$ cat src/rtl/alu_rr_arbiter.sv
// alu_rr_arbiter
//   Shares one clocked ALU between two requesters using round-robin arbitration.
//   A request is accepted on a valid/ready handshake. The arbiter registers its
//   operands onto the ALU inputs and waits out the ALU latency. It then returns
//   the result and carry on a single response channel, tagged with the id of the
//   requester. An opcode above MAX_OP never reaches the ALU; it is answered with
//   an error response instead.
//
// Ports
//   clk, rst                   clock (rising edge), synchronous active-high reset
//   req0_valid/ready/a/b/op    requester 0 channel
//   req1_valid/ready/a/b/op    requester 1 channel
//   alu_a, alu_b, alu_op       registered operands/opcode driven to the ALU
//   alu_res, alu_cy            ALU result and carry
//   rsp_valid/ready            response handshake
//   rsp_id                     requester the response belongs to
//   rsp_data, rsp_carry        captured ALU result/carry (0 on error)
//   rsp_err                    illegal opcode, ALU not used
module alu_rr_arbiter #(
    parameter int unsigned     WIDTH   = 8,
    parameter int unsigned     OPW     = 4,
    parameter int unsigned     ALU_LAT = 1,
    parameter logic [OPW-1:0]  MAX_OP  = 4'hA
) (
    input  logic             clk,
    input  logic             rst,

    input  logic             req0_valid,
    output logic             req0_ready,
    input  logic [WIDTH-1:0] req0_a,
    input  logic [WIDTH-1:0] req0_b,
    input  logic [OPW-1:0]   req0_op,

    input  logic             req1_valid,
    output logic             req1_ready,
    input  logic [WIDTH-1:0] req1_a,
    input  logic [WIDTH-1:0] req1_b,
    input  logic [OPW-1:0]   req1_op,

    output logic [WIDTH-1:0] alu_a,
    output logic [WIDTH-1:0] alu_b,
    output logic [OPW-1:0]   alu_op,
    input  logic [WIDTH-1:0] alu_res,
    input  logic             alu_cy,

    output logic             rsp_valid,
    input  logic             rsp_ready,
    output logic             rsp_id,
    output logic [WIDTH-1:0] rsp_data,
    output logic             rsp_carry,
    output logic             rsp_err
);

    localparam int unsigned CW = (ALU_LAT < 1) ? 1 : $clog2(ALU_LAT + 1);

    typedef enum logic [1:0] {
        IDLE,
        EXEC,
        RESP
    } state_t;

    state_t          state;
    logic            prio;
    logic [CW-1:0]   cnt;

    logic            sel;
    logic            sel_valid;
    logic            accept;
    logic [WIDTH-1:0] sel_a;
    logic [WIDTH-1:0] sel_b;
    logic [OPW-1:0]   sel_op;

    // The priority requester wins when it is valid. Otherwise the other one
    // takes the slot, so a lone requester never waits on prio.
    always_comb begin
        sel = prio;
        if (prio) begin
            if (!req1_valid && req0_valid) sel = 1'b0;
        end else begin
            if (!req0_valid && req1_valid) sel = 1'b1;
        end
        sel_valid  = sel ? req1_valid : req0_valid;
        accept     = (state == IDLE) && sel_valid;
        req0_ready = (state == IDLE) && !sel && req0_valid;
        req1_ready = (state == IDLE) &&  sel && req1_valid;
        sel_a      = sel ? req1_a  : req0_a;
        sel_b      = sel ? req1_b  : req0_b;
        sel_op     = sel ? req1_op : req0_op;
    end

    always_ff @(posedge clk) begin
        if (rst) begin
            state     <= IDLE;
            prio      <= 1'b0;
            cnt       <= '0;
            alu_a     <= '0;
            alu_b     <= '0;
            alu_op    <= '0;
            rsp_valid <= 1'b0;
            rsp_id    <= 1'b0;
            rsp_data  <= '0;
            rsp_carry <= 1'b0;
            rsp_err   <= 1'b0;
        end else begin
            case (state)
                IDLE: begin
                    if (accept) begin
                        rsp_id <= sel;
                        prio   <= ~sel;
                        if (sel_op > MAX_OP) begin
                            // Illegal opcode: answer at once and leave the ALU inputs alone.
                            rsp_err   <= 1'b1;
                            rsp_data  <= '0;
                            rsp_carry <= 1'b0;
                            rsp_valid <= 1'b1;
                            state     <= RESP;
                        end else begin
                            alu_a  <= sel_a;
                            alu_b  <= sel_b;
                            alu_op <= sel_op;
                            cnt    <= CW'(ALU_LAT);
                            state  <= EXEC;
                        end
                    end
                end
                EXEC: begin
                    // The extra cycle spent at cnt==0 covers the ALU input register
                    // stage, so the result is sampled ALU_LAT+1 cycles after launch.
                    if (cnt == '0) begin
                        rsp_data  <= alu_res;
                        rsp_carry <= alu_cy;
                        rsp_err   <= 1'b0;
                        rsp_valid <= 1'b1;
                        state     <= RESP;
                    end else begin
                        cnt <= cnt - 1'b1;
                    end
                end
                RESP: begin
                    if (rsp_ready) begin
                        rsp_valid <= 1'b0;
                        state     <= IDLE;
                    end
                end
                default: state <= IDLE;
            endcase
        end
    end

endmodule

$ cat config.mk
export PLATFORM = asap7
export DESIGN_NAME = alu_rr_arbiter
export DESIGN_NICKNAME = d
export VERILOG_FILES = /design/src/rtl/alu_rr_arbiter.sv
export SDC_FILE = /design/constraint.sdc
export NUM_CORES = 1
export LEC_CHECK = 0
export ABC_AREA = 1
export BUFFER_PORTS_ARGS = -buffer_cell BUFx2_ASAP7_75t_R
export CAP_MARGIN = 30
export CORE_ASPECT_RATIO = 0.7
export CORE_MARGIN = 1
export CORE_UTILIZATION = 40
export CORNER = TC
export CTS_CLUSTER_DIAMETER = 5
export DETAILED_ROUTE_END_ITERATION = 10
export PLACE_DENSITY = 0.8
export SLEW_MARGIN = 25
export SYNTH_ARGS = -nofsm -noshare
export SYNTH_HDL_FRONTEND = slang
export SYNTH_SLANG_ARGS = --single-unit
$ cat constraint.sdc
# times in ps, capacitances in fF
create_clock -name clk -period 295 [get_ports clk]
set_clock_uncertainty 10 [all_clocks]
set_input_delay 59 -clock clk [delete_from_list [all_inputs] [get_ports clk]]
set_output_delay 59 -clock clk [all_outputs]
set_load 1 [all_outputs]
==> impl_metrics.ini, run 1 <==
[placed_design]
place.port_buffers = 87
gp_congestion = 0.5481
dpl.hpwl_um = 569.1
dpl_cell_area_um2 = 41.06

[synth]
yosysSeqAreaShare_pct = 33.88
synthSimpleGateAreaFrac_pct = 18.40
synth-seq-cells = 36
syn_area_um2 = 30.98
yosys_warnings = 1
synth_comb_area_leader = compound AO/OA/AOI/OAI gates
syn_inst = 258
synth_cell_types = 19
synthAdderAreaFrac_pct = 0
synth_xor_area_share_pct = 0
synth_area_per_cell_um2 = 0.1201
synth_compound_area_share_pct = 37.13
synth_fp_nets = 312

[drt]
antenna_left = 0
routed_wirelength_um = 746
first_pass_iters = 3
drt_iter0_drc = 37
routed_via_density = 6.055
wl_per_cell_um = 1.699
drc = 0
vias = 2658

[grt]
grt_pass1_vias = 2674
grt_pass1_wl_um = 1185
grt_max_degree = 21
grtUsageTotal_pct = 7.926
gr-total-overflow = 0

[sta]
timing.hold.ws_ps = 16.91
tns_ps = -355.5
drv_slew = 0
fin_crit_sh_pct = 105.1
hold_viol_final = 0
setup_ws_ps = -15.08
slew_headroom_pct = 70.11
fin_crit_ps = 310.1
fmaxAchievable_mhz = 3225
setup_viol_count_final = 36
tightest_slew_ps = 95.66
rsz0062_at_grt = true

[outcome]
violations = negative setup slack
outcome = finished with violations

[job]
cap_violations = 0

[floorplanning]
ioPinCount = 88
rows = 26
die_h_um = 9.363
dieArea_um2 = 117.2
start_util_pct = 42.13
coreArea_um2 = 73.54
die-width_um = 12.52

[final_layout]
area_growth_pct = 42.96
diodes = 0
fin_nets = 440
fin_util_pct = 60.23
final.fill_count = 379
design_area_um2 = 44.29
drive_gt1_share_pct = 44.44

[setup_path]
crit_fanout = 6
critical_path_class = flip-flop to flip-flop
r2r-end = alu_op[0]$_SDFFE_PP0P_
cp_data_arrival_time_ps = 340
critPathLaunchType = flip-flop
r2r_slack_ps = -15
cp_data_required_time_ps = 325
reg2reg_from = prio$_SDFFE_PP0P_
reg2reg_depth = 9
worstSetupEndpointType = flip-flop

[power]
p_total_mw = 0.6826
p_seq_share_pct = 32.0
p_clk_share_pct = 13.6
p_sw_share_pct = 40.01
intPower_mw = 0.4095
vdd_drop_max_v = 0.005213
pwr-share-comb_pct = 54.4
power.switching_mw = 0.2731
p_leak_nw = 37.83
pwr_density_cell_nw_per_um2 = 15410

[clock_tree]
clockRootBuffer = BUFx2
cts_buffers = 5
ctsHoldBuffers = 0
cts_tree = done
ctsHtreeMaxLevel = 2
clock-sinks = 36
cts_buffer_depth = 2
clkSlewWorstSetupHoldPaths_ps = 38
worstSkewPairLatency_ps = 54

[worst_hold_path]
hold_end = state[1]$_SDFFE_PP0P_
hp-class = input pin to flip-flop
min-delay-start = rsp_ready
holdPathStages = 3
routing by layer:
| layer | global-route usage [%] | vias up | wire length [µm] |
|---|---|---|---|
| M5 | 3.580 | 0 | 46 |
| M7 | 0 | - | 0 |
| M3 | 14.49 | 168 | 329 |
| M4 | 3.079 | 50 | 85 |
| M6 | 0 | 0 | 0 |
| M1 | - | 1090 | - |
| M2 | 17.76 | 1350 | 285 |
logic make-up after synthesis:
kind of cell | after synthesis
flip-flops | 36
buffers and inverters | 61
AND/OR/NAND/NOR | 57
AO/OA/AOI/OAI | 104
worst max-delay path: stages (launching register included):
cell and delay [ps]:
DFFHQNx1 72, BUFx3 29, AOI21x1 28, OAI21x1 17
NAND2x1 20, AOI21x1 15, OAI21x1 35, BUFx10 37
OAI21x1 12, AOI21x1 16
final cells by class:
class / instances / area, µm² / area share (%)
Sequential cell: 36 / 10.50 / 23.70
Clock buffer: 7 / 0.6853 / 1.547
Clock inverter: 1 / 0.1166 / 0.2633
Timing Repair Buffer: 135 / 11.36 / 25.64
Tap cell: 52 / 1.516 / 3.423
Multi-Input combinational cell: 161 / 17.98 / 40.59
Inverter: 47 / 2.143 / 4.839
through the flow:
stage	cells	worst slack, ps
2_1_floorplan	258	-30.26
3_3_place_gp	414	-24.53
3_5_place_dp	414	-29.77
4_1_cts	438	-13.54
5_1_grt	439	-28.69
6_report	439	-15.08
worst max-delay path by stage:
| stage | from | to | slack, ps |
|---|---|---|---|
| after floorplan | prio$_SDFFE_PP0P_ | rsp_valid$_SDFFE_PP0P_ | -30 |
| after global placement | req0_valid | rsp_data[4]$_SDFFE_PP0P_ | -25 |
| after detailed placement | req0_valid | rsp_data[4]$_SDFFE_PP0P_ | -30 |
| after CTS | prio$_SDFFE_PP0P_ | alu_op[0]$_SDFFE_PP0P_ | -14 |
| after global routing | prio$_SDFFE_PP0P_ | alu_op[0]$_SDFFE_PP0P_ | -29 |
| final | prio$_SDFFE_PP0P_ | alu_op[0]$_SDFFE_PP0P_ | -15 |
cell usage in the layout (no fill, tap or decap), drive strengths merged:
master,count
AOI21,38
AND3,10
OA21,1
INV,48
NAND2,13
AO21,23
AOI211,1
BUF,142
NAND3,9
NOR2,4
OR3,3
AND2,18
DFFHQN,36
OAI21,41
Yosys cell counts (all sizes together):
| cell type | count | area (µm²) |
|---|---|---|
| AND2 | 18 | 1.575 |
| AND3 | 10 | 0.8748 |
| AO21 | 23 | 2.012 |
| AOI21 | 38 | 4.432 |
| AOI211 | 1 | 0.1750 |
| BUF | 14 | 1.137 |
| DFFHQN | 36 | 10.50 |
| INV | 47 | 2.143 |
| NAND2 | 13 | 1.137 |
| NAND3 | 9 | 1.443 |
| NOR2 | 4 | 0.4082 |
| OA21 | 1 | 0.1021 |
| OAI21 | 41 | 4.782 |
| OR3 | 3 | 0.2624 |
registers in the layout, indices dropped and copies added (netlist names):
name       flops
prio           1
rsp_err        1
cnt            1
rsp_id         1
alu_b          8
state          2
rsp_valid      1
rsp_data       8
rsp_carry      1
alu_a          8
alu_op         4
power groups by stage:
stage | sequential, mW | combinational (mW) | clock [mW]
after floorplan | 0.225 | 0.218 | 0
after global placement | 0.225 | 0.318 | 0
after detailed placement | 0.226 | 0.321 | 0
after CTS | 0.219 | 0.370 | 0.0939
after global routing | 0.220 | 0.387 | 0.0976
final | 0.219 | 0.371 | 0.0930
repair_timing:
| action | CTS | global route |
|---|---|---|
| gates resized for setup | 22 | 0 |
| setup buffers | 12 | 2 |
| endpoints found under the setup margin | 34 | 36 |
| pin swaps | 17 | 7 |
| gates cloned | 5 | 0 |
Note: power is estimated with default switching activity, not from simulation.
==> run 2: changes to the inputs <==
Settings changed: GPL_TIMING_DRIVEN set to 0.
==> impl_metrics.ini, run 2 (synthesized netlist as in run 1, its figures left out) <==
[setup_path]
crit_chain = BUFx3, BUFx6f, AOI21x1, BUFx3, AND2x4, BUFx6f
crit_slowest_cell = DFFHQNx1
crit_fanout = 6
worstSetupEndpointType = primary output
cp_data_required_time_ps = 226
cp_data_arrival_time_ps = 253
r2r_slack_ps = -27
reg2reg_depth = 11
critPathLaunchType = flip-flop
reg2reg_from = prio$_SDFFE_PP0P_
r2r-end = alu_a[4]$_SDFFE_PP0P_
critPathMaxStageDelay_ps = 60
critical_path_class = flip-flop to primary output

[placed_design]
dpl.hpwl_um = 555
place.port_buffers = 86
gp_congestion = 0.5364

[floorplanning]
coreArea_um2 = 73.54
rows = 26
ioPinCount = 88
die_h_um = 9.363
dieArea_um2 = 117.2
die-width_um = 12.52
start_util_pct = 42.13

[drt]
wl_per_cell_um = 1.664
routed_wirelength_um = 719
drt_iter0_drc = 14
vias = 2625
dr_wl_m3_um = 303
drc = 0
highest_layer = M5
routed_via_density = 6.076
m2_length_um = 283
wl_m4_um = 80
first_pass_iters = 3
antenna_left = 0

[job]
cap_violations = 0

[clock_tree]
cts_buffer_depth = 2
clockRootBuffer = BUFx2
worstSkewPairLatency_ps = 53
ctsHoldBuffers = 0
clock-sinks = 36
ctsHtreeMaxLevel = 2
cts_buffers = 5
cts_tree = done
clkSlewWorstSetupHoldPaths_ps = 37

[final_layout]
final_common_cell = BUFx2
fin_nets = 434
area_growth_pct = 39.86
mostFrequentLayoutCells = 96 x BUFx2, 44 x INVx1, 41 x OAI21x1
drive_gt1_share_pct = 42.37
fin_util_pct = 58.92
largestRegisters = alu_a x8, alu_b x8, rsp_data x8
diodes = 0

[sta]
timing.hold.ws_ps = 13.97
rsz0062_at_grt = true
fin_crit_ps = 322.4
hold_viol_final = 0
fmaxAchievable_mhz = 3102
drv_slew = 0
setup_viol_count_final = 36
setup_ws_ps = -27.40
fin_crit_sh_pct = 109.3
slew_headroom_pct = 77.95
tightest_slew_ps = 70.56

[grt]
gr-total-overflow = 0
grt_pass1_wl_um = 1120
grt_pass1_vias = 2605
grtUsageTotal_pct = 7.407
grt_max_degree = 12

[outcome]
outcome = finished with violations
violations = negative setup slack

[power]
p_clk_share_pct = 17.0
p_seq_share_pct = 32.7
power.switching_mw = 0.2544
pwr_density_cell_nw_per_um2 = 15460
p_sw_share_pct = 37.99
intPower_mw = 0.4153
p_leak_nw = 37.33
pwr-share-comb_pct = 50.4
vdd_drop_max_v = 0.004919

[worst_hold_path]
holdPathStages = 2
hp-class = input pin to flip-flop
hold_end = state[0]$_SDFFE_PP0P_
min-delay-start = rst
run 2: changes by cell type in the layout (fill, tap and decap cells not counted), sizes merged:
cell  change
BUF       -6
INV       -1
run 2: per-layer routing:
metal,vias up,track usage [%]
M4,50,2.764
M5,0,3.688
M6,0,0
M7,-,0
M1,1082,-
M2,1326,16.67
M3,167,13.32
run 2: layout make-up:
class	count	area (µm²)
Tap cell	52	1.516
Timing Repair Buffer	117	9.360
Multi-Input combinational cell	161	17.38
Clock buffer	7	1.006
Sequential cell	36	10.50
Inverter	47	2.216
Fill cell	397	30.21
Buffer	12	1.356
run 2: worst max-delay path: cells and delay by family (launching register included):
kind | cells | cell delay (ps)
buffers and inverters | 4 | 88
DFF | 1 | 60
AOI/OAI and AO/OA | 1 | 31
and+or+nand+nor | 1 | 20
run 2: how the worst max path moves through the flow:
stage,startpoint,endpoint,slack [ps]
2_1_floorplan,prio$_SDFFE_PP0P_,rsp_valid$_SDFFE_PP0P_,-30
3_3_place_gp,req0_valid,rsp_data[0]$_SDFFE_PP0P_,-60
3_5_place_dp,req0_valid,rsp_data[0]$_SDFFE_PP0P_,-64
4_1_cts,prio$_SDFFE_PP0P_,alu_a[7]$_SDFFE_PP0P_,-37
5_1_grt,prio$_SDFFE_PP0P_,alu_a[4]$_SDFFE_PP0P_,-38
6_report,prio$_SDFFE_PP0P_,req1_ready,-27
run 2: through the flow:
step	TNS [ps]	setup slack [ps]	area (µm²)	cells	power, mW
2_1_floorplan	-729.9	-30.26	31.30	258	0.4437
3_3_place_gp	-1659	-60.02	39.09	396	0.5083
3_5_place_dp	-1788	-64.39	39.09	396	0.5116
4_1_cts	-1083	-36.86	41.74	418	0.6486
5_1_grt	-1198	-37.65	43.33	432	0.6933
6_report	-772.1	-27.40	43.33	432	0.6698
run 2: repair_timing:
item,4_1_cts,5_1_grt
setup buffers,15,13
resized for setup,10,11
cloned,1,2
setup endpoints to repair,36,36
pin swaps,14,19
run 2: power groups by stage:
stage	clock, mW	combinational (mW)	sequential (mW)
finish	0.114	0.338	0.219
global route	0.118	0.355	0.221
CTS	0.114	0.314	0.220
detailed placement	0	0.284	0.228
global placement	0	0.281	0.227
floorplan	0	0.218	0.225
==> run 3: changes to the inputs <==
Settings changed: PLACE_DENSITY 0.8 to 0.71.
==> impl_metrics.ini, run 3 (synthesized netlist as in run 1, its figures left out) <==
[outcome]
outcome = finished with violations
violations = negative setup slack

[grt]
grt_max_degree = 11
grtUsageTotal_pct = 7.859
grt_pass1_vias = 2654
grt_pass1_wl_um = 1189
gr-total-overflow = 0

[job]
cap_violations = 0

[final_layout]
area_growth_pct = 43.81
mostFrequentLayoutCells = 96 x BUFx2, 44 x INVx1, 41 x OAI21x1
diodes = 0
final.fill_count = 418
final_common_cell = BUFx2
design_area_um2 = 44.56
fin_nets = 435
drive_gt1_share_pct = 44.88
largestRegisters = alu_a x8, alu_b x8, rsp_data x8
stdcell_count = 433
fin_util_pct = 60.59

[drt]
vias = 2642
routed_via_density = 6.102
drc = 0
first_pass_iters = 2
drt_iter0_drc = 26
wl_per_cell_um = 1.702
antenna_left = 0
routed_wirelength_um = 737

[sta]
fin_crit_sh_pct = 107.9
tightest_slew_ps = 83.69
hold_viol_final = 0
slew_headroom_pct = 73.85
fmaxAchievable_mhz = 3141
rsz0062_at_grt = true
setup_viol_count_final = 36
fin_crit_ps = 318.3
drv_slew = 0
setup_ws_ps = -23.34
tns_ps = -689.9

[setup_path]
critical_path_class = flip-flop to flip-flop
critPathLaunchType = flip-flop
worstSetupEndpointType = flip-flop
crit_fanout = 7
cp_data_required_time_ps = 321
cp_data_arrival_time_ps = 345

[floorplanning]
ioPinCount = 88
coreArea_um2 = 73.54
rows = 26
die-width_um = 12.52
die_h_um = 9.363
start_util_pct = 42.13
dieArea_um2 = 117.2

[clock_tree]
clockRootBuffer = BUFx2
cts_tree = done
clock-sinks = 36
ctsHoldBuffers = 0
cts_buffer_depth = 2
ctsHtreeMaxLevel = 2
cts_buffers = 5
clkSlewWorstSetupHoldPaths_ps = 35
worstSkewPairLatency_ps = 52

[power]
p_total_mw = 0.6681
pwr_density_cell_nw_per_um2 = 15000
p_leak_nw = 38.23
vdd_drop_max_v = 0.004863

[placed_design]
dpl.hpwl_um = 557.2
dpl_cell_area_um2 = 39.09
gp_congestion = 0.5306
place.port_buffers = 86
dpl.cell_count = 396

[worst_hold_path]
hp-class = input pin to flip-flop
[run 3: changes by cell type in the layout (fill, tap and decap cells not counted), sizes merged]
cell and delta:
BUF +1
[run 3: per-layer routing]
metal	wire length, µm	global-route usage, %	up-vias
M7	0	0	-
M6	0	0	0
M5	45	3.294	0
M4	71	2.624	54
M3	322	13.93	161
M2	298	18.75	1350
M1	-	-	1077
[run 3: critical path, stage by stage (launching register included)]
cell,delay [ps]
DFFHQNx1,60
BUFx3,25
BUFx6f,18
AOI21x1,34
OAI21x1,18
NAND2x1,20
AOI21x1,18
BUFx3,22
OAI21x1,19
BUFx6f,29
NAND3x2,12
AOI21x1,13
[run 3: cell type report]
| type | count | area, µm² | share of cell area [%] |
|---|---|---|---|
| Buffer | 14 | 1.779 | 3.992 |
| Clock buffer | 7 | 0.6415 | 1.440 |
| Inverter | 47 | 2.187 | 4.908 |
| Multi-Input combinational cell | 161 | 18.43 | 41.36 |
| Sequential cell | 36 | 10.50 | 23.56 |
| Tap cell | 52 | 1.516 | 3.403 |
| Timing Repair Buffer | 116 | 9.506 | 21.34 |
[run 3: per-stage QoR]
step	hold WS (ps)	setup WS, ps
finish	17.85	-23.34
global route	13.89	-38.52
CTS	15.98	-16.56
detailed placement	42.93	-63.45
global placement	41.90	-62.36
floorplan	40.43	-30.26
[run 3: path summary, 6_finish.rpt]
path                                             from                       end  slack (ps)  depth (start not counted)
worst max-delay path                prio$_SDFFE_PP0P_  rsp_data[2]$_SDFFE_PP0P_         -23                         11
worst min-delay path                              rst     state[0]$_SDFFE_PP0P_          18                          2
worst max register to register      prio$_SDFFE_PP0P_  rsp_data[2]$_SDFFE_PP0P_         -23                         11
worst min register to register  alu_b[3]$_SDFFE_PP0P_     alu_b[3]$_SDFFE_PP0P_          42                          1
[run 3: what timing repair did]
item / CTS / global route
cloned: 3 / 0
pin swaps: 26 / 15
hold endpoints to repair: 0 / 0
gates resized for setup: 25 / 5
setup buffers: 24 / 5
setup endpoints to repair: 36 / 36
[run 3: where the power goes]
group | internal (mW) | switching (mW)
Sequential | 0.197 | 0.0210
Combinational | 0.166 | 0.203
Clock | 0.0348 | 0.0456
